This run uses the IHP SG13G2 PDK with a modified .lib file. The gates' delay, capacitance and power values were changed, so the results differ from those of the original IHP SG13G2. The other PDK files (.lef, .gds, wire RC) are unchanged.

$ cat src/rtl/port_fifo_if.sv
// port_fifo_if: producer/consumer handshake bundle for port_fifo.
// slave = queue side, master = driving environment side.
interface port_fifo_if #(
  parameter int WIDTH = 1,
  parameter int DEPTH = 4
);
  logic                     push_valid;
  logic [WIDTH-1:0]         push_data;
  logic                     push_ready;
  logic                     flush;
  logic                     pop_valid;
  logic [WIDTH-1:0]         pop_data;
  logic                     pop_ready;
  logic [$clog2(DEPTH):0]   count;

  modport slave (
    input  push_valid, push_data, flush, pop_ready,
    output push_ready, pop_valid, pop_data, count
  );

  modport master (
    output push_valid, push_data, flush, pop_ready,
    input  push_ready, pop_valid, pop_data, count
  );
endinterface

$ cat src/rtl/port_fifo.sv
// port_fifo: elastic stage port, DEPTH-entry first-word-fall-through queue.
// All outputs come from registered state; flush/rst empty it in one cycle.
module port_fifo #(
  parameter int WIDTH = 1,
  parameter int DEPTH = 4
) (
  input  logic         clk,
  input  logic         rst,
  port_fifo_if.slave   bus
);
  localparam int AW = $clog2(DEPTH);
  localparam int CW = AW + 1;
  localparam logic [CW-1:0] FULL = CW'(DEPTH);

  logic [WIDTH-1:0] mem [DEPTH];
  logic [AW-1:0]    wr_ptr;
  logic [AW-1:0]    rd_ptr;
  logic [CW-1:0]    cnt;
  logic             push_fire;
  logic             pop_fire;
  logic             clr;

  assign clr       = rst | bus.flush;
  assign push_fire = bus.push_valid & bus.push_ready;
  assign pop_fire  = bus.pop_valid & bus.pop_ready;

  assign bus.push_ready = (cnt != FULL);
  assign bus.pop_valid  = (cnt != '0);
  assign bus.pop_data   = bus.pop_valid ? mem[rd_ptr] : '0;
  assign bus.count      = cnt;

  // Pointer and occupancy update; clear beats any transfer.
  always_ff @(posedge clk) begin
    if (clr) begin
      wr_ptr <= '0;
      rd_ptr <= '0;
      cnt    <= '0;
    end else begin
      if (push_fire) wr_ptr <= wr_ptr + 1'b1;
      if (pop_fire)  rd_ptr <= rd_ptr + 1'b1;
      unique case (1'b1)
        push_fire && !pop_fire: cnt <= cnt + 1'b1;
        pop_fire && !push_fire: cnt <= cnt - 1'b1;
        default:                cnt <= cnt;
      endcase
    end
  end

  // Payload storage, no reset; suppressed when clearing.
  always_ff @(posedge clk) begin
    if (!clr && push_fire) mem[wr_ptr] <= bus.push_data;
  end
endmodule

$ cat src/flat_wrapper.sv
// flat-port wrapper written by rule: the top's interface ports become plain ports
module port_fifo_flat 
#(
  parameter int WIDTH = 1,
  parameter int DEPTH = 4
)
  (clk, rst, bus_push_valid, bus_push_data, bus_flush, bus_pop_ready, bus_push_ready, bus_pop_valid, bus_pop_data, bus_count);
  port_fifo_if #(.WIDTH(WIDTH), .DEPTH(DEPTH)) bus_i ();
  input  logic clk;
  input  logic rst;
  input wire logic [$bits(bus_i.push_valid)-1:0] bus_push_valid;
  input wire logic [$bits(bus_i.push_data)-1:0] bus_push_data;
  input wire logic [$bits(bus_i.flush)-1:0] bus_flush;
  input wire logic [$bits(bus_i.pop_ready)-1:0] bus_pop_ready;
  output wire logic [$bits(bus_i.push_ready)-1:0] bus_push_ready;
  output wire logic [$bits(bus_i.pop_valid)-1:0] bus_pop_valid;
  output wire logic [$bits(bus_i.pop_data)-1:0] bus_pop_data;
  output wire logic [$bits(bus_i.count)-1:0] bus_count;
  assign bus_i.push_valid = bus_push_valid;
  assign bus_i.push_data = bus_push_data;
  assign bus_i.flush = bus_flush;
  assign bus_i.pop_ready = bus_pop_ready;
  assign bus_push_ready = bus_i.push_ready;
  assign bus_pop_valid = bus_i.pop_valid;
  assign bus_pop_data = bus_i.pop_data;
  assign bus_count = bus_i.count;
  port_fifo #(.WIDTH(WIDTH), .DEPTH(DEPTH)) u_core (.clk(clk), .rst(rst), .bus(bus_i));
endmodule
$ cat config.mk
export PLATFORM = ihp-sg13g2
export DESIGN_NAME = port_fifo_flat
export DESIGN_NICKNAME = d
export VERILOG_FILES = /design/src/rtl/port_fifo_if.sv /design/src/rtl/port_fifo.sv /design/src/flat_wrapper.sv
export SDC_FILE = /design/constraint.sdc
export NUM_CORES = 1
export LEC_CHECK = 0
export BUFFER_PORTS_ARGS = -buffer_cell sg13g2_buf_2
export CORE_AREA = 22 22 85 88
export DETAILED_ROUTE_END_ITERATION = 8
export DIE_AREA = 0 0 107 110
export LIB_FILES = /design/modified/sg13g2_stdcell_typ_1p20V_25C.lib
export PLACE_DENSITY_LB_ADDON = 0.2
export SYNTH_ARGS = -nofsm -noshare
export SYNTH_HDL_FRONTEND = slang
export SYNTH_SLANG_ARGS = --single-unit
$ cat constraint.sdc
create_clock -name clk -period 0.8 [get_ports clk]
set_clock_uncertainty 0.05 [all_clocks]
set_input_delay 0.16 -clock clk [delete_from_list [all_inputs] [get_ports clk]]
set_output_delay 0.16 -clock clk [all_outputs]
set_load 0.05 [all_outputs]
$ cat ihp-sg13g2_excerpts/config.mk
# Some lines of ihp-sg13g2/config.mk
# The design's config.mk overrides what is set with ?=.
export DONT_USE_CELLS += \
sg13g2_lgcp_1 \
sg13g2_sighold \
sg13g2_slgcp_1 \
sg13g2_dfrbp_2
export IO_PLACER_V ?= Metal2
export IO_PLACER_H ?= Metal3
export MIN_ROUTING_LAYER    ?= Metal2
export MAX_ROUTING_LAYER    ?= Metal5
$ cat ihp-sg13g2_excerpts/tech.lef
# Some lines of ihp-sg13g2/lef/sg13g2_tech.lef
LAYER Metal1
  TYPE ROUTING ;
  DIRECTION HORIZONTAL ;
  PITCH 0.42 ;
  WIDTH 0.16 ;
END Metal1
LAYER Metal2
  TYPE ROUTING ;
  DIRECTION VERTICAL ;
  PITCH 0.48 ;
  WIDTH 0.20 ;
END Metal2
LAYER Metal3
  TYPE ROUTING ;
  DIRECTION HORIZONTAL ;
  PITCH 0.42 ;
  WIDTH 0.20 ;
END Metal3
LAYER Metal4
  TYPE ROUTING ;
  DIRECTION VERTICAL ;
  PITCH 0.48 ;
  WIDTH 0.20 ;
END Metal4
LAYER Metal5
  TYPE ROUTING ;
  DIRECTION HORIZONTAL ;
  PITCH 0.42 ;
  WIDTH 0.20 ;
END Metal5
# Some lines of ihp-sg13g2/lef/sg13g2_stdcell.lef
SITE CoreSite
  CLASS CORE ;
  SIZE 0.48 BY 3.78 ;
END CoreSite
$ cat ihp-sg13g2_excerpts/setRC.tcl
# Some lines of ihp-sg13g2/setRC.tcl
# kohm/um and pF/um, for estimates until the routed wires are extracted.
set_layer_rc -layer Metal2 -resistance 2.53519E-03 -capacitance 1.69121E-04
set_layer_rc -layer Metal3 -resistance 1.54329E-03 -capacitance 1.82832E-04
set_layer_rc -layer Metal4 -resistance 6.31424E-04 -capacitance 1.66454E-04
set_layer_rc -layer Metal5 -resistance 6.84051E-04 -capacitance 8.57431E-05
set_wire_rc -signal -resistance 2.07259E-03 -capacitance 1.73072E-04
set_wire_rc -clock -resistance 2.48603E-03 -capacitance 1.44812E-04
$ cat ihp-sg13g2_excerpts/modified/cells.lib
/* modified .lib (not the original values) */
/* Excerpt of the modified library that the flow read. Cells: for some kinds of gate, the type with
   the most total area after synthesis of run 1. Some cells of the worst setup path after layout of
   run 1 are included. Some of that path's arcs have their delay table, with only the index points
   near the path's slews and loads. Further tables are examples, with their first few index points
   only. Other cells, attributes and tables are omitted. */
/* /design/modified/sg13g2_stdcell_typ_1p20V_25C.lib (modified) */
library (sg13g2_stdcell_typ_1p20V_25C) {
  delay_model : table_lookup;
  capacitive_load_unit (1,pf);
  leakage_power_unit : "1pW";
  time_unit : "1ns";
  voltage_unit : "1V";
  nom_voltage : 1.2;
  power_lut_template (POWER_7x7ds1) {
    variable_1 : input_transition_time;
    variable_2 : total_output_net_capacitance;
  }
  lu_table_template (TIMING_DELAY_7x7ds1) {
    variable_1 : input_net_transition;
    variable_2 : total_output_net_capacitance;
  }
  power_lut_template (passive_POWER_7x1ds1) {
    variable_1 : input_transition_time;
  }
  cell (sg13g2_a21oi_1) {
    area : 9.072;
    cell_leakage_power : 99.595;
    pin (Y) {
      direction : "output";
      function : "!((A1*A2)+B1)";
      timing () {
        related_pin : "A1";
        timing_sense : negative_unate;
        timing_type : combinational;
        cell_rise (TIMING_DELAY_7x7ds1) {
          index_1 ("0.0186, 0.0966, 0.174");
          index_2 ("0.001, 0.0234, 0.039");
          values ( \
            "0.0455029, 0.173342, 0.260674", \
            "0.0704684, 0.204827, 0.29257", \
            "0.0841345, 0.231298, 0.320158" \
          );
        }
      }
    }
    pin (A1) {
      direction : "input";
      capacitance : 0.0029235;
    }
    pin (A2) {
      direction : "input";
      capacitance : 0.00295801;
    }
    pin (B1) {
      direction : "input";
      capacitance : 0.00279194;
    }
  }
  cell (sg13g2_and2_1) {
    area : 9.072;
    cell_leakage_power : 90.8226;
    pin (X) {
      direction : "output";
      function : "(A*B)";
      timing () {
        related_pin : "A";
        timing_sense : positive_unate;
        timing_type : combinational;
        cell_fall (TIMING_DELAY_7x7ds1) {
          index_1 ("0.0186, 0.0966");
          index_2 ("0.001, 0.0234");
          values ( \
            "0.0293179, 0.058395", \
            "0.0467675, 0.0765695" \
          );
        }
      }
    }
    pin (A) {
      direction : "input";
      capacitance : 0.00200862;
    }
    pin (B) {
      direction : "input";
      capacitance : 0.00200353;
    }
  }
  cell (sg13g2_buf_4) {
    area : 14.5152;
    cell_leakage_power : 236.148;
    pin (X) {
      direction : "output";
      function : "A";
      timing () {
        related_pin : "A";
        timing_sense : positive_unate;
        timing_type : combinational;
        cell_fall (TIMING_DELAY_7x7ds1) {
          index_1 ("0.0186, 0.0966");
          index_2 ("0.001, 0.0936, 0.156");
          values ( \
            "0.0474579, 0.096251, 0.123165", \
            "0.0758823, 0.125442, 0.152475" \
          );
        }
      }
    }
    pin (A) {
      direction : "input";
      capacitance : 0.00366513;
    }
  }
  cell (sg13g2_dfrbpq_1) {
    area : 48.9888;
    cell_leakage_power : 530.937;
    pin (Q) {
      direction : "output";
      function : "IQ";
      timing () {
        related_pin : "CLK";
        timing_sense : non_unate;
        timing_type : rising_edge;
        cell_fall (TIMING_DELAY_7x7ds1) {
          index_1 ("0.0186, 0.0966");
          index_2 ("0.001, 0.0234, 0.039");
          values ( \
            "0.0786854, 0.10665, 0.124303", \
            "0.0978659, 0.125895, 0.143618" \
          );
        }
      }
    }
    pin (CLK) {
      direction : "input";
      capacitance : 0.00185569;
      internal_power () {
        rise_power (passive_POWER_7x1ds1) {
          index_1 ("0.0186, 0.0966, 0.174");
          values ( \
            "0.017233, 0.0166304, 0.0166716" \
          );
        }
      }
    }
    pin (D) {
      direction : "input";
      capacitance : 0.000951145;
    }
    pin (RESET_B) {
      direction : "input";
      capacitance : 0.00340806;
    }
    ff (IQ,IQN) {
      clear : "RESET_B'";
      clocked_on : "CLK";
      next_state : "D";
    }
  }
  cell (sg13g2_inv_1) {
    area : 5.4432;
    cell_leakage_power : 40.9521;
    pin (Y) {
      direction : "output";
      function : "!(A)";
      timing () {
        related_pin : "A";
        timing_sense : negative_unate;
        timing_type : combinational;
        cell_rise (TIMING_DELAY_7x7ds1) {
          index_1 ("0.0186, 0.0966, 0.174");
          index_2 ("0.001, 0.0234");
          values ( \
            "0.0160405, 0.0662196", \
            "0.0310701, 0.0993556", \
            "0.0385783, 0.125603" \
          );
        }
      }
    }
    pin (A) {
      direction : "input";
      capacitance : 0.00200722;
    }
  }
  cell (sg13g2_mux2_1) {
    area : 18.144;
    cell_leakage_power : 169.974;
    pin (X) {
      direction : "output";
      function : "(!S*A0)+(S*A1)";
      timing () {
        related_pin : "A0";
        timing_sense : positive_unate;
        timing_type : combinational;
        cell_rise (TIMING_DELAY_7x7ds1) {
          index_1 ("0.0186, 0.0966, 0.174");
          index_2 ("0.001, 0.0234, 0.039");
          values ( \
            "0.0412141, 0.0780547, 0.101211", \
            "0.0597405, 0.0967547, 0.119962", \
            "0.0723476, 0.109828, 0.133109" \
          );
        }
      }
      internal_power () {
        related_pin : "S";
        rise_power (POWER_7x7ds1) {
          index_1 ("0.0186, 0.0966, 0.174");
          index_2 ("0.001, 0.0234, 0.039");
          values ( \
            "0.0130705, 0.0136186, 0.0136582", \
            "0.012939, 0.0134593, 0.0135434", \
            "0.0128941, 0.0133124, 0.0134011" \
          );
        }
      }
    }
    pin (A0) {
      direction : "input";
      capacitance : 0.00269713;
    }
    pin (A1) {
      direction : "input";
      capacitance : 0.00279807;
    }
    pin (S) {
      direction : "input";
      capacitance : 0.0048988;
    }
  }
  cell (sg13g2_nand4_1) {
    area : 10.8864;
    cell_leakage_power : 97.9818;
    pin (Y) {
      direction : "output";
      function : "!(A*B*C*D)";
      timing () {
        related_pin : "A";
        timing_sense : negative_unate;
        timing_type : combinational;
        cell_rise (TIMING_DELAY_7x7ds1) {
          index_1 ("0.0186, 0.0966");
          index_2 ("0.001, 0.0234");
          values ( \
            "0.0152625, 0.0508213", \
            "0.0294142, 0.0750389" \
          );
        }
      }
      internal_power () {
        related_pin : "D";
        rise_power (POWER_7x7ds1) {
          index_1 ("0.0186, 0.0966");
          index_2 ("0.001, 0.0234, 0.039");
          values ( \
            "0.00290084, 0.00285425, 0.00285093", \
            "0.00264954, 0.00275085, 0.00268746" \
          );
        }
      }
    }
    pin (A) {
      direction : "input";
      capacitance : 0.00272748;
    }
    pin (B) {
      direction : "input";
      capacitance : 0.00285982;
    }
    pin (C) {
      direction : "input";
      capacitance : 0.00287762;
    }
    pin (D) {
      direction : "input";
      capacitance : 0.00284937;
    }
  }
  cell (sg13g2_nor2_1) {
    area : 7.2576;
    cell_leakage_power : 49.7541;
    pin (Y) {
      direction : "output";
      function : "!(A+B)";
      timing () {
        related_pin : "A";
        timing_sense : negative_unate;
        timing_type : combinational;
        cell_rise (TIMING_DELAY_7x7ds1) {
          index_1 ("0.0186, 0.0966, 0.174");
          index_2 ("0.001, 0.0234, 0.039");
          values ( \
            "0.0239103, 0.0985627, 0.149737", \
            "0.037398, 0.116303, 0.167649", \
            "0.0447268, 0.131782, 0.183783" \
          );
        }
      }
    }
    pin (A) {
      direction : "input";
      capacitance : 0.00197644;
    }
    pin (B) {
      direction : "input";
      capacitance : 0.00189739;
    }
  }
  cell (sg13g2_o21ai_1) {
    area : 9.072;
    cell_leakage_power : 89.9144;
    pin (Y) {
      direction : "output";
      function : "!((A1+A2)*B1)";
      timing () {
        related_pin : "A1";
        timing_sense : negative_unate;
        timing_type : combinational;
        cell_rise (TIMING_DELAY_7x7ds1) {
          index_1 ("0.0186, 0.0966");
          index_2 ("0.001, 0.0234, 0.039");
          values ( \
            "0.0427786, 0.143121, 0.21183", \
            "0.0610229, 0.16386, 0.23275" \
          );
        }
      }
    }
    pin (A1) {
      direction : "input";
      capacitance : 0.00222522;
    }
    pin (A2) {
      direction : "input";
      capacitance : 0.0022048;
    }
    pin (B1) {
      direction : "input";
      capacitance : 0.00211836;
    }
  }
  cell (sg13g2_or3_1) {
    area : 12.7008;
    cell_leakage_power : 130.458;
    pin (X) {
      direction : "output";
      function : "(A+B+C)";
      timing () {
        related_pin : "B";
        timing_sense : positive_unate;
        timing_type : combinational;
        cell_fall (TIMING_DELAY_7x7ds1) {
          index_1 ("0.0186, 0.0966, 0.174");
          index_2 ("0.001, 0.0234");
          values ( \
            "0.122983, 0.19497", \
            "0.150021, 0.222266", \
            "0.170082, 0.243846" \
          );
        }
      }
    }
    pin (A) {
      direction : "input";
      capacitance : 0.00212727;
    }
    pin (B) {
      direction : "input";
      capacitance : 0.00207266;
    }
    pin (C) {
      direction : "input";
      capacitance : 0.00197053;
    }
  }
  cell (sg13g2_tiehi) {
    area : 7.2576;
    cell_leakage_power : 57.4854;
    pin (L_HI) {
      direction : "output";
      function : "1";
    }
  }
  cell (sg13g2_xor2_1) {
    area : 14.5152;
    cell_leakage_power : 227.325;
    pin (X) {
      direction : "output";
      function : "(A^B)";
      timing () {
        related_pin : "A";
        timing_sense : non_unate;
        timing_type : combinational;
        cell_rise (TIMING_DELAY_7x7ds1) {
          index_1 ("0.0186, 0.0966, 0.174");
          index_2 ("0.001, 0.0234, 0.039");
          values ( \
            "0.0569644, 0.184947, 0.272602", \
            "0.0847194, 0.217054, 0.304994", \
            "0.101704, 0.244081, 0.332758" \
          );
        }
      }
    }
    pin (A) {
      direction : "input";
      capacitance : 0.00517074;
    }
    pin (B) {
      direction : "input";
      capacitance : 0.00462205;
    }
  }
}
(results with the modified .lib)
# Word-level counts from Yosys, hierarchy flattened
# Memories as Yosys holds them, arrays and structs flattened. A register that Yosys moved wholly into a read port is not among the register bits.
# Cells that the tools add are included.
# totals
ff_bits	7
latch_bits	0
mem_bits_rw	4
rom_bits	0
inputBits	6
output_inout_bits	6
word_cells	26
memories	1
# op_classes
addsub	4
n_mul	0
div_mod_pow	0
n_lt_le_gt_ge	0
n_eq_ne	1
shift	0
muxes	6
bitwise	3
n_reduce_logical	8
# memory_table
memory	words	word_bits	rd	rd_ports_with_merged_regs	wr	line	rtl
u_core.mem	4	1	1	1	1	port_fifo.sv:15	logic [WIDTH-1:0] mem [DEPTH];
# op_table
operator	n
one-hot mux 3 bit (2 select lines)	1
adder 2 x 1 -> 2 bit, second input constant	2
two-way mux 2 bit	2
adder 3 x 1 -> 3 bit, second input constant	1
logical AND 1 bit	3
zero test 1 bit	3
two-way mux 1 bit	3
inequality test 3 bit, second input constant	1
nonzero test 3 bit	1
subtractor 3 x 1 -> 3 bit, second input constant	1
bitwise AND 1 bit	2
nonzero test 2 bit	1
bitwise OR 1 bit	1

# Longest topological paths before layout
# Gate-level depths: netlist of run 1.
# logic_depth
word_depth	5
mapped_depth	5

# Least setup slack after synthesis of run 1
# No wires, ideal clock.
# synth_path
kind	reg-to-output
from	register u_core.cnt[1] (netlist: u_core.bus.count[1])
to	output bus_pop_data
arrival_ns	0.506
t_required_ns	0.590
slack_ns	0.084
path_stages_with_launch	4
n_path_buf	1
path_cell_list	dfrbpq_1 -> or3_1 -> buf_4 -> and2_1
# synth_via
elab_chain_cells	2
# synth_lines
element	line	rtl
start: declaration	port_fifo.sv:18	logic [CW-1:0] cnt;
start signal: assignment	port_fifo.sv:42	push_fire && !pop_fire: cnt <= cnt + 1'b1;
start signal: assignment	port_fifo.sv:43	pop_fire && !push_fire: cnt <= cnt - 1'b1;
start signal: assignment	port_fifo.sv:44	default: cnt <= cnt;
nonzero test 3 bit	port_fifo.sv:28	assign bus.pop_valid = (cnt != '0);
via bus_pop_valid	flat_wrapper.sv:16	output wire logic [$bits(bus_i.pop_valid)-1:0] bus_pop_valid;
two-way mux 1 bit	port_fifo.sv:29	assign bus.pop_data = bus.pop_valid ? mem[rd_ptr] : '0;
end: declaration	flat_wrapper.sv:17	output wire logic [$bits(bus_i.pop_data)-1:0] bus_pop_data;
# The timed path passes the listed nets, and every way through them passes these cells.

# Worst setup path after layout of run 1
# layout_path
from	register u_core.cnt[1] (netlist: u_core.bus.count[1])
to	output bus_pop_data
# layout_via
elab_chain_cells	2
# layout_lines
element	line
nonzero test 3 bit	port_fifo.sv:28
two-way mux 1 bit	port_fifo.sv:29
# Every way passes these cells.

# Use of the excerpt's cells after synthesis of run 1
# synth_cells_by_type
cell	n	area_um2
dfrbpq_1	13	636.9
mux2_1	4	72.6
nand4_1	4	43.5
nor2_1	6	43.5
xor2_1	3	43.5
a21oi_1	3	27.2
and2_1	2	18.1
o21ai_1	2	18.1
inv_1	3	16.3
buf_4	1	14.5
or3_1	1	12.7
tiehi	1	7.3
types not in the excerpt (14)	20	228.6
total	63	1183.0

# Cell delays on the worst setup path of the routed design of run 1
# With extracted wires. A load is pins plus wire; the timer also models wire resistance, so a delay can differ from the table's value at that load.
# layout_launch
kind	reg-to-output
launch_clk_at_ns	0.1185
# layout_arcs
cell	pins	edge_in_out	wire_delay_in_ns	in_slew_ns	output_load_pF	cell_delay_ns	t_out_ns
dfrbpq_1	CLK->Q	rise->fall	0.0000	0.0484	0.0264	0.1172	0.2358
or3_1	B->X	fall->fall	0.0002	0.0443	0.0142	0.1744	0.4104
and2_1	A->X	fall->fall	0.0002	0.0652	0.0050	0.0449	0.4555
buf_4	A->X	fall->fall	0.0000	0.0139	0.0529	0.0723	0.5279
# layout_capture
arrival_ns	0.5290
t_required_ns	0.5900
slack_ns	0.0610

(results with the modified .lib)
==> results.tsv, run 1 <==
metric	value	unit
status	completed	
first_global_vias	505	
slew_violations	0	
first_iter_violations	19	
tightest_slew	144	ps
grt_usage	0.0235	
crit_path_max_fanout	7	
pre_cts_ws	128	ps
cp.arrival	530	ps
grt_start_max_net_pins	9	
portBuffers	11	
ir_worst_vdd	0.00419	V
layout-drive-gt1-share	0.191	
antennaDiodeCount	0	
max_cap_violations	0	
antenna_left	0	
tapCellCount	0	
root_buffer	buf_2	
die_h	110	um
netlist_area	0.00118	mm^2
clock_latency	120	ps
yosys.cell_types.count	26	
crit_path_start	u_core.bus.count[1]$_SDFFE_PP0P_	
finalWirelength	1770	um
fin_crit	739	ps
seqPwrFrac	0.796	
clockPowerShare	0.138	
wl_per_cell	19.9	um
fanout_violations	0	
p_leak	0.165	uW
routed_via_density	5.29	
required	590	ps
tritoncts	built	
rsz0062_at_grt	no	
rows	17	
ys_warn_count	1	
synthToLayoutAreaGrowth	17.8	%
setup_violations	0	
comb_power_share	0.067	
clk_pin_slew	50	ps
avgSynthCellArea	18.8	um^2
numCtsBuffers	3	
power.total	1820	uW
syn_inst	63	
hold_class	reg -> reg	
firstDrtPassIters	4	
max_freq	1.35	GHz
start_util	0.293	
slew_headroom	0.943	
dpl.hpwl	1430	um
grt_pass1_wl	2990	um
core_area	0.00404	mm^2
clock-sinks	13	
ios	12	
ys_seq_area_frac	0.538	
vias	471	
antenna_found_initial	0	
nets	96	
end_kind	output pin	
hold_start	u_core.mem[2]$_DFFE_PP_	
grt_overflow	0	
switching_share	0.0923	
fin_util	0.345	
cts_buffer_depth	2	
power_density	1300	mW/mm^2
p_int	1650	uW
p_sw	167	uW
startpoint_type	flop	
die-area	0.0118	mm^2
die_x	107	um
route.detailed.drc	0	
fin_ws	61.0	ps
ys_ff_latch	13	
criticalPathCategory	reg -> out	
gp_congestion	0.475	
tns	0	ps
reg2reg_from	u_core.bus.count[1]$_SDFFE_PP0P_	
h-tree-depth	1	
hold_violations	0	
timing.final.crit_share	0.924	
worst paths after layout:
path	to	slack (ps)	cells past startpoint
worst max register to register	flop	190	5
worst max-delay path	bus_pop_data	60	3
worst min register to register	u_core.mem[2]$_DFFE_PP_	110	1
worst min-delay path	u_core.mem[2]$_DFFE_PP_	110	1
power by group through the flow:
| stage | logic, uW | clock network (uW) | registers, uW |
|---|---|---|---|
| floorplan | 84.6 | 0 | 1460 |
| global placement | 116 | 0 | 1470 |
| detailed placement | 117 | 0 | 1470 |
| CTS | 118 | 265 | 1440 |
| global route | 133 | 283 | 1450 |
| finish | 121 | 250 | 1440 |
critical path, stage by stage (launching register included):
cell	delay, ps
dfrbpq_1	120
or3_1	170
and2_1	40
buf_4	70
cells by family after synthesis:
group,share of synthesized area
multiplexers,0.0936
flip-flops,0.538
AND/OR/NAND/NOR,0.219
XOR/XNOR,0.0491
buffers and inverters,0.0322
other,0.00613
AO/OA/AOI/OAI,0.0613
layout by cell type (no fill, tap or decap):
| master | instances |
|---|---|
| a21o_1 | 1 |
| a21oi_1 | 3 |
| a21oi_2 | 1 |
| and2_1 | 2 |
| and4_2 | 1 |
| buf_1 | 1 |
| buf_2 | 13 |
| buf_4 | 1 |
| dfrbpq_1 | 13 |
| inv_1 | 4 |
| mux2_1 | 4 |
| mux4_1 | 1 |
| nand2_1 | 5 |
| nand2b_1 | 1 |
| nand3_1 | 2 |
| nand3b_1 | 1 |
| nand4_1 | 4 |
| nor2_1 | 6 |
| nor2_2 | 1 |
| nor2b_1 | 2 |
| nor4_1 | 1 |
| o21ai_1 | 2 |
| or2_1 | 1 |
| or3_1 | 1 |
| tiehi | 13 |
| xnor2_1 | 1 |
| xor2_1 | 3 |
metrics by stage:
step	cells	hold WS, ps	area (um^2)
5_1_grt	89	105	1390
3_5_place_dp	84	105	1350
4_1_cts	88	106	1380
6_report	89	110	1390
3_3_place_gp	84	104	1350
2_1_floorplan	75	92.5	1270
cells in the mapped netlist (all sizes together):
master / number / area, um^2
dfrbpq: 13 / 637
nor2: 7 / 54.4
nand2: 5 / 36.3
a21oi: 4 / 41.7
mux2: 4 / 72.6
nand4: 4 / 43.5
inv: 3 / 16.3
xor2: 3 / 43.5
and2: 2 / 18.1
buf: 2 / 21.8
nand3: 2 / 18.1
nor2b: 2 / 18.1
o21ai: 2 / 18.1
a21o: 1 / 12.7
and4: 1 / 16.3
mux4: 1 / 38.1
nand2b: 1 / 9.07
nand3b: 1 / 12.7
nor4: 1 / 10.9
or2: 1 / 9.07
or3: 1 / 12.7
tiehi: 1 / 7.26
xnor2: 1 / 14.5
routing by layer:
layer   share of wire  vias up  wire length [um]  global-route usage
Metal3           0.42        4               744              0.0369
Metal1              -      265                 -                   -
Metal2           0.57      202              1020              0.0592
Metal4         0.0040        0                 7                   0
Metal5              0        -                 0                   0
area by class of cell:
type	instances	area [um^2]
Fill cell	272	2650
Sequential cell	13	637
Multi-Input combinational cell	44	501
Timing Repair Buffer	12	112
Tie cell	13	94.3
Clock buffer	3	27.2
Inverter	3	16.3
Clock inverter	1	5.44
what timing repair did:
action / 4_1_cts / 5_1_grt
hold buffers: 0 / 0
setup buffers: 0 / 1
endpoints found under the setup margin: 0 / 2
resized for setup: 0 / 1
Power figures use the tool's default switching activity.
==> inputs of run 2 (changes only) <==
- PLACE_DENSITY: unset -> 0.49
- PLACE_DENSITY_LB_ADDON: 0.2 -> unset
(results with the modified .lib)
==> results.tsv, run 2 (synthesis gave the netlist of run 1 again) <==
metric	value	unit	change
status	completed		
layout-drive-gt1-share	0.200		+0.00899
grt_usage	0.0233		-0.000180
hold_buffers	0		unchanged
timing.hold.ws	107	ps	-2.52 ps
tns	0	ps	unchanged
die-area	0.0118	mm^2	unchanged
firstDrtPassIters	4		unchanged
numCtsBuffers	3		unchanged
routed_via_density	5.04		-4.7%
end_kind	output pin		
place_area	0.00135	mm^2	unchanged
ir_worst_vdd	0.00429	V	+2.5%
comb_power_share	0.067		about the same
timing.final.crit_share	0.947		+0.0231
pre_cts_ws	142	ps	+14.0 ps
holdPathStages	2		+1
rsz0062_at_grt	no		
tritoncts	built		
tightest_slew	142	ps	-1.92 ps
reg2reg_from	u_core.bus.count[0]$_SDFFE_PP0P_		
setup_violations	0		unchanged
p_int	1650	uW	+0.10%
die_x	107	um	unchanged
vias	454		-3.6%
p_leak	0.165	uW	-0.14%
tapCellCount	0		unchanged
die_h	110	um	unchanged
finalWirelength	1730	um	-2.1%
rrSetupSlack	170	ps	-20 ps
r2r_cells	5		unchanged
clock_latency	120	ps	about the same
grt_overflow	0		unchanged
max_freq	1.32	GHz	-2.4%
power_density	1300	mW/mm^2	-0.36%
most-common-layout-cells	tiehi (13), buf_2 (13), dfrbpq_1 (12)		
antenna_found_initial	0		unchanged
cts_buffer_depth	2		unchanged
antenna_left	0		unchanged
synthToLayoutAreaGrowth	18.6	%	
clock-sinks	13		unchanged
fanout_violations	0		unchanged
cp.arrival	550	ps	+20 ps
hold_start	bus_push_data		
gp_congestion	0.474		-0.21%
fin_ws	42.5	ps	-18.5 ps
portBuffers	11		unchanged
nets	97		+1.0%
fin_area	0.00140	mm^2	+0.65%
crit_path_start	u_core.bus.count[0]$_SDFFE_PP0P_		
grt_start_max_net_pins	9		unchanged
wl_per_cell	19.2	um	-3.2%
h-tree-depth	1		unchanged
slew_violations	0		unchanged
clk_pin_slew	50	ps	about the same
switching_share	0.0940		+0.00169
rows	17		unchanged
p_sw	171	uW	+2.1%
startpoint_type	flop		
grt_pass1_wl	2910	um	-2.7%
clockPowerShare	0.139		about the same
antennaDiodeCount	0		unchanged
first_global_vias	496		-1.8%
required	590	ps	about the same
holdPathEnd	u_core.mem[1]$_DFFE_PP_		
hold_violations	0		unchanged
ios	12		unchanged
start_util	0.293		unchanged
fin_crit	757	ps	+18.5 ps
dpl.hpwl	1370	um	-4.5%
slew_headroom	0.943		about the same
max_cap_violations	0		unchanged
seqPwrFrac	0.794		-0.002
first_iter_violations	26		+7
route.detailed.drc	0		unchanged
hold_class	in -> reg		
crit_path_max_fanout	7		unchanged
root_buffer	buf_2		
core_area	0.00404	mm^2	unchanged
criticalPathCategory	reg -> out		
-- run 2: cell types whose count changed in the layout (fill, tap and decap cells not counted) --
cell,change
dfrbpq_2,+1
dfrbpq_1,-1
buf_1,+1
-- run 2: worst max-delay path by stage --
stage	endpoint
floorplan	bus_pop_data
global placement	bus_pop_data
detailed placement	bus_pop_data
CTS	bus_pop_data
global route	bus_pop_valid
finish	bus_pop_valid
-- run 2: timing repair --
| item | CTS | global route |
|---|---|---|
| setup buffers | 1 | 1 |
| pin swaps | 1 | 1 |
| resized for setup | 0 | 2 |
| endpoints found under the hold margin | 0 | 0 |
| setup endpoints to repair | 1 | 1 |
-- run 2: final cells by class --
type	instances	area, um^2
clock buffers	3	27.2
flip-flops and latches	13	639
inverters	3	16.3
multi-input cells	44	501
repair buffers	13	120
tie cells	13	94.3
fillers	269	2640
clock inverters	1	5.44
-- run 2: stage by stage --
step                 util  power [uW]  cells
global route        0.347        1870     90
CTS                 0.344        1830     89
detailed placement  0.334        1580     84
finish              0.347        1820     90
floorplan               -        1550     75
global placement    0.334        1580     84
-- run 2: power by group through the flow --
stage	Combinational (uW)	Clock (uW)	Sequential, uW
6_report	122	253	1450
5_1_grt	134	290	1440
2_1_floorplan	84.6	0	1460
4_1_cts	119	267	1440
3_5_place_dp	116	0	1470
3_3_place_gp	116	0	1470
-- run 2: layer usage --
metal	vias to the layer above	track usage	routed length, um
Metal2	183	0.0596	991
Metal4	0	0	5
Metal1	269	-	-
Metal5	-	0	0
Metal3	2	0.0360	735
-- run 2: critical path, stage by stage, from the launching register on --
cell and delay, ps:
dfrbpq_1 110, or3_1 190, buf_2 120
==> inputs of run 3 (changes only) <==
- RECOVER_POWER: unset -> 25
(results with the modified .lib)
==> results.tsv, run 3 (synthesis gave the netlist of run 1 again) <==
metric	value	unit	change
status	completed		
rows	17		unchanged
gp_congestion	0.474		unchanged
cts_buffer_depth	2		unchanged
rrSetupSlack	140	ps	-30 ps
vias	444		-2.2%
nets	97		unchanged
tns	0	ps	unchanged
slew_violations	0		unchanged
hold_start	bus_push_data		
wl_metal3	715	um	-2.7%
criticalPathCategory	reg -> out		
cp_slowest_cell	or3_1		
ios	12		unchanged
portBuffers	11		unchanged
hold_buffers	0		unchanged
cpPeakStageDelay	180	ps	about the same
setup_violations	0		unchanged
crit_family	simple AND/OR/NAND/NOR gates		
power_density	1310	mW/mm^2	+0.69%
tapCellCount	0		unchanged
dpl.hpwl	1370	um	unchanged
antenna_found_initial	0		unchanged
path_cells	or3_1 -> buf_2		
clock-sinks	13		unchanged
power.total	1820	uW	about the same
grt_overflow	0		unchanged
comb_power_share	0.066		about the same
finalWirelength	1740	um	+0.29%
required	590	ps	about the same
wl_metal2	1020	um	+3.0%
crit_path_max_fanout	7		unchanged
startpoint_type	flop		
numCtsBuffers	3		unchanged
grt_usage	0.0233		unchanged
synthToLayoutAreaGrowth	17.8	%	
ir_worst_vdd	0.00429	V	about the same
clk_pin_slew	50	ps	about the same
cp.arrival	540	ps	about the same
clockPowerShare	0.140		about the same
routed_via_density	4.93		-2.2%
first_global_vias	496		unchanged
first_iter_violations	26		unchanged
core_area	0.00404	mm^2	unchanged
firstDrtPassIters	3		-1
die_h	110	um	unchanged
wl_per_cell	19.3	um	+0.29%
regToRegEndpoint	u_core.mem[2]$_DFFE_PP_		
holdPathStages	2		unchanged
max_freq	1.34	GHz	+1.4%
holdPathEnd	u_core.mem[1]$_DFFE_PP_		
timing.final.crit_share	0.934		-0.0129
tritoncts	built		
antenna_left	0		unchanged
antennaDiodeCount	0		unchanged
h-tree-depth	1		unchanged
p_int	1650	uW	about the same
root_buffer	buf_2		
slew_headroom	0.897		-0.0467
p_sw	173	uW	+0.92%
most-common-layout-cells	tiehi (13), buf_2 (13), dfrbpq_1 (12)		
p_leak	0.165	uW	about the same
end_kind	output pin		
wl_metal4	0	um	-100%
grt_pass1_wl	2910	um	unchanged
fin_crit	747	ps	-10.3 ps
route.detailed.drc	0		unchanged
hold_class	in -> reg		
die-area	0.0118	mm^2	unchanged
max_cap_violations	0		unchanged
clock_latency	120	ps	about the same
layout-drive-gt1-share	0.178		-0.0222
start_util	0.293		unchanged
rsz0062_at_grt	no		
reg2reg_from	u_core.bus.count[1]$_SDFFE_PP0P_		
fillers	272		+1.1%
grt_start_max_net_pins	9		unchanged
critPathBufInv	1		unchanged
r2r_cells	4		-1
fanout_violations	0		unchanged
tightest_slew	259	ps	+117 ps
hold_violations	0		unchanged
die_x	107	um	unchanged
switching_share	0.0948		+0.000823
seqPwrFrac	0.793		about the same
## run 3: changes by cell type in the layout (fill, tap and decap cells not counted)
cell / before / now
a21oi_1: 3 / 4
a21oi_2: 1 / 0
nor2_1: 6 / 7
nor2_2: 1 / 0
## run 3: final cells by class
| class | instances | area (um^2) | share of cell area |
|---|---|---|---|
| clock buffer | 3 | 27.2 | 0.0195 |
| clock inverter | 1 | 5.44 | 0.00391 |
| inverter | 3 | 16.3 | 0.0117 |
| multi-input combinational | 44 | 492 | 0.353 |
| sequential | 13 | 639 | 0.458 |
| tie | 13 | 94.3 | 0.0677 |
| timing repair buffer | 13 | 120 | 0.0859 |
## run 3: power by group through the flow
stage	Clock [uW]	Sequential (uW)	Combinational, uW
floorplan	0	1460	84.6
global placement	0	1470	116
detailed placement	0	1470	116
CTS	267	1440	119
global route	290	1440	133
finish	255	1440	121
## run 3: worst max path at each step
| stage | from | endpoint | slack (ps) | cells past startpoint |
|---|---|---|---|---|
| after global placement | u_core.bus.count[1]$_SDFFE_PP0P_ | bus_pop_data | 140 | 3 |
| after detailed placement | u_core.bus.count[1]$_SDFFE_PP0P_ | bus_pop_data | 140 | 3 |
| after CTS | u_core.bus.count[0]$_SDFFE_PP0P_ | bus_pop_data | 10 | 3 |
| after floorplan | u_core.bus.count[1]$_SDFFE_PP0P_ | bus_pop_data | 80 | 3 |
| after global routing | u_core.bus.count[0]$_SDFFE_PP0P_ | bus_pop_valid | 5 | 2 |
| final | u_core.bus.count[0]$_SDFFE_PP0P_ | bus_pop_valid | 50 | 2 |
## run 3: per-layer routing
metal	vias to the layer above	share of wire	track usage
Metal1	269	-	-
Metal2	175	0.59	0.0596
Metal3	0	0.41	0.0360
Metal4	0	0	0
Metal5	-	0	0
## run 3: timing repair
action | 4_1_cts | 5_1_grt
setup buffers | 1 | 1
cloned | 0 | 0
hold endpoints to repair | 0 | 0
resized for setup | 0 | 2
endpoints found under the setup margin | 1 | 1
pin swaps | 1 | 1
## run 3: worst reg2reg max path, stage delays in order (launching register included)
cell and delay, ps:
dfrbpq_1 120, nor2_1 30, a21oi_1 220, nand4_1 110, mux2_1 70
## run 3: per-stage QoR
stage | hold WS, ps | cell area (um^2) | setup WS (ps) | util | cells
3_3_place_gp | 105 | 1350 | 143 | 0.334 | 84
2_1_floorplan | 92.5 | 1270 | 84.1 | - | 75
3_5_place_dp | 104 | 1350 | 142 | 0.334 | 84
4_1_cts | 104 | 1390 | 14.5 | 0.344 | 89
5_1_grt | 101 | 1390 | 5.15 | 0.345 | 90
6_report | 107 | 1390 | 52.9 | 0.345 | 90
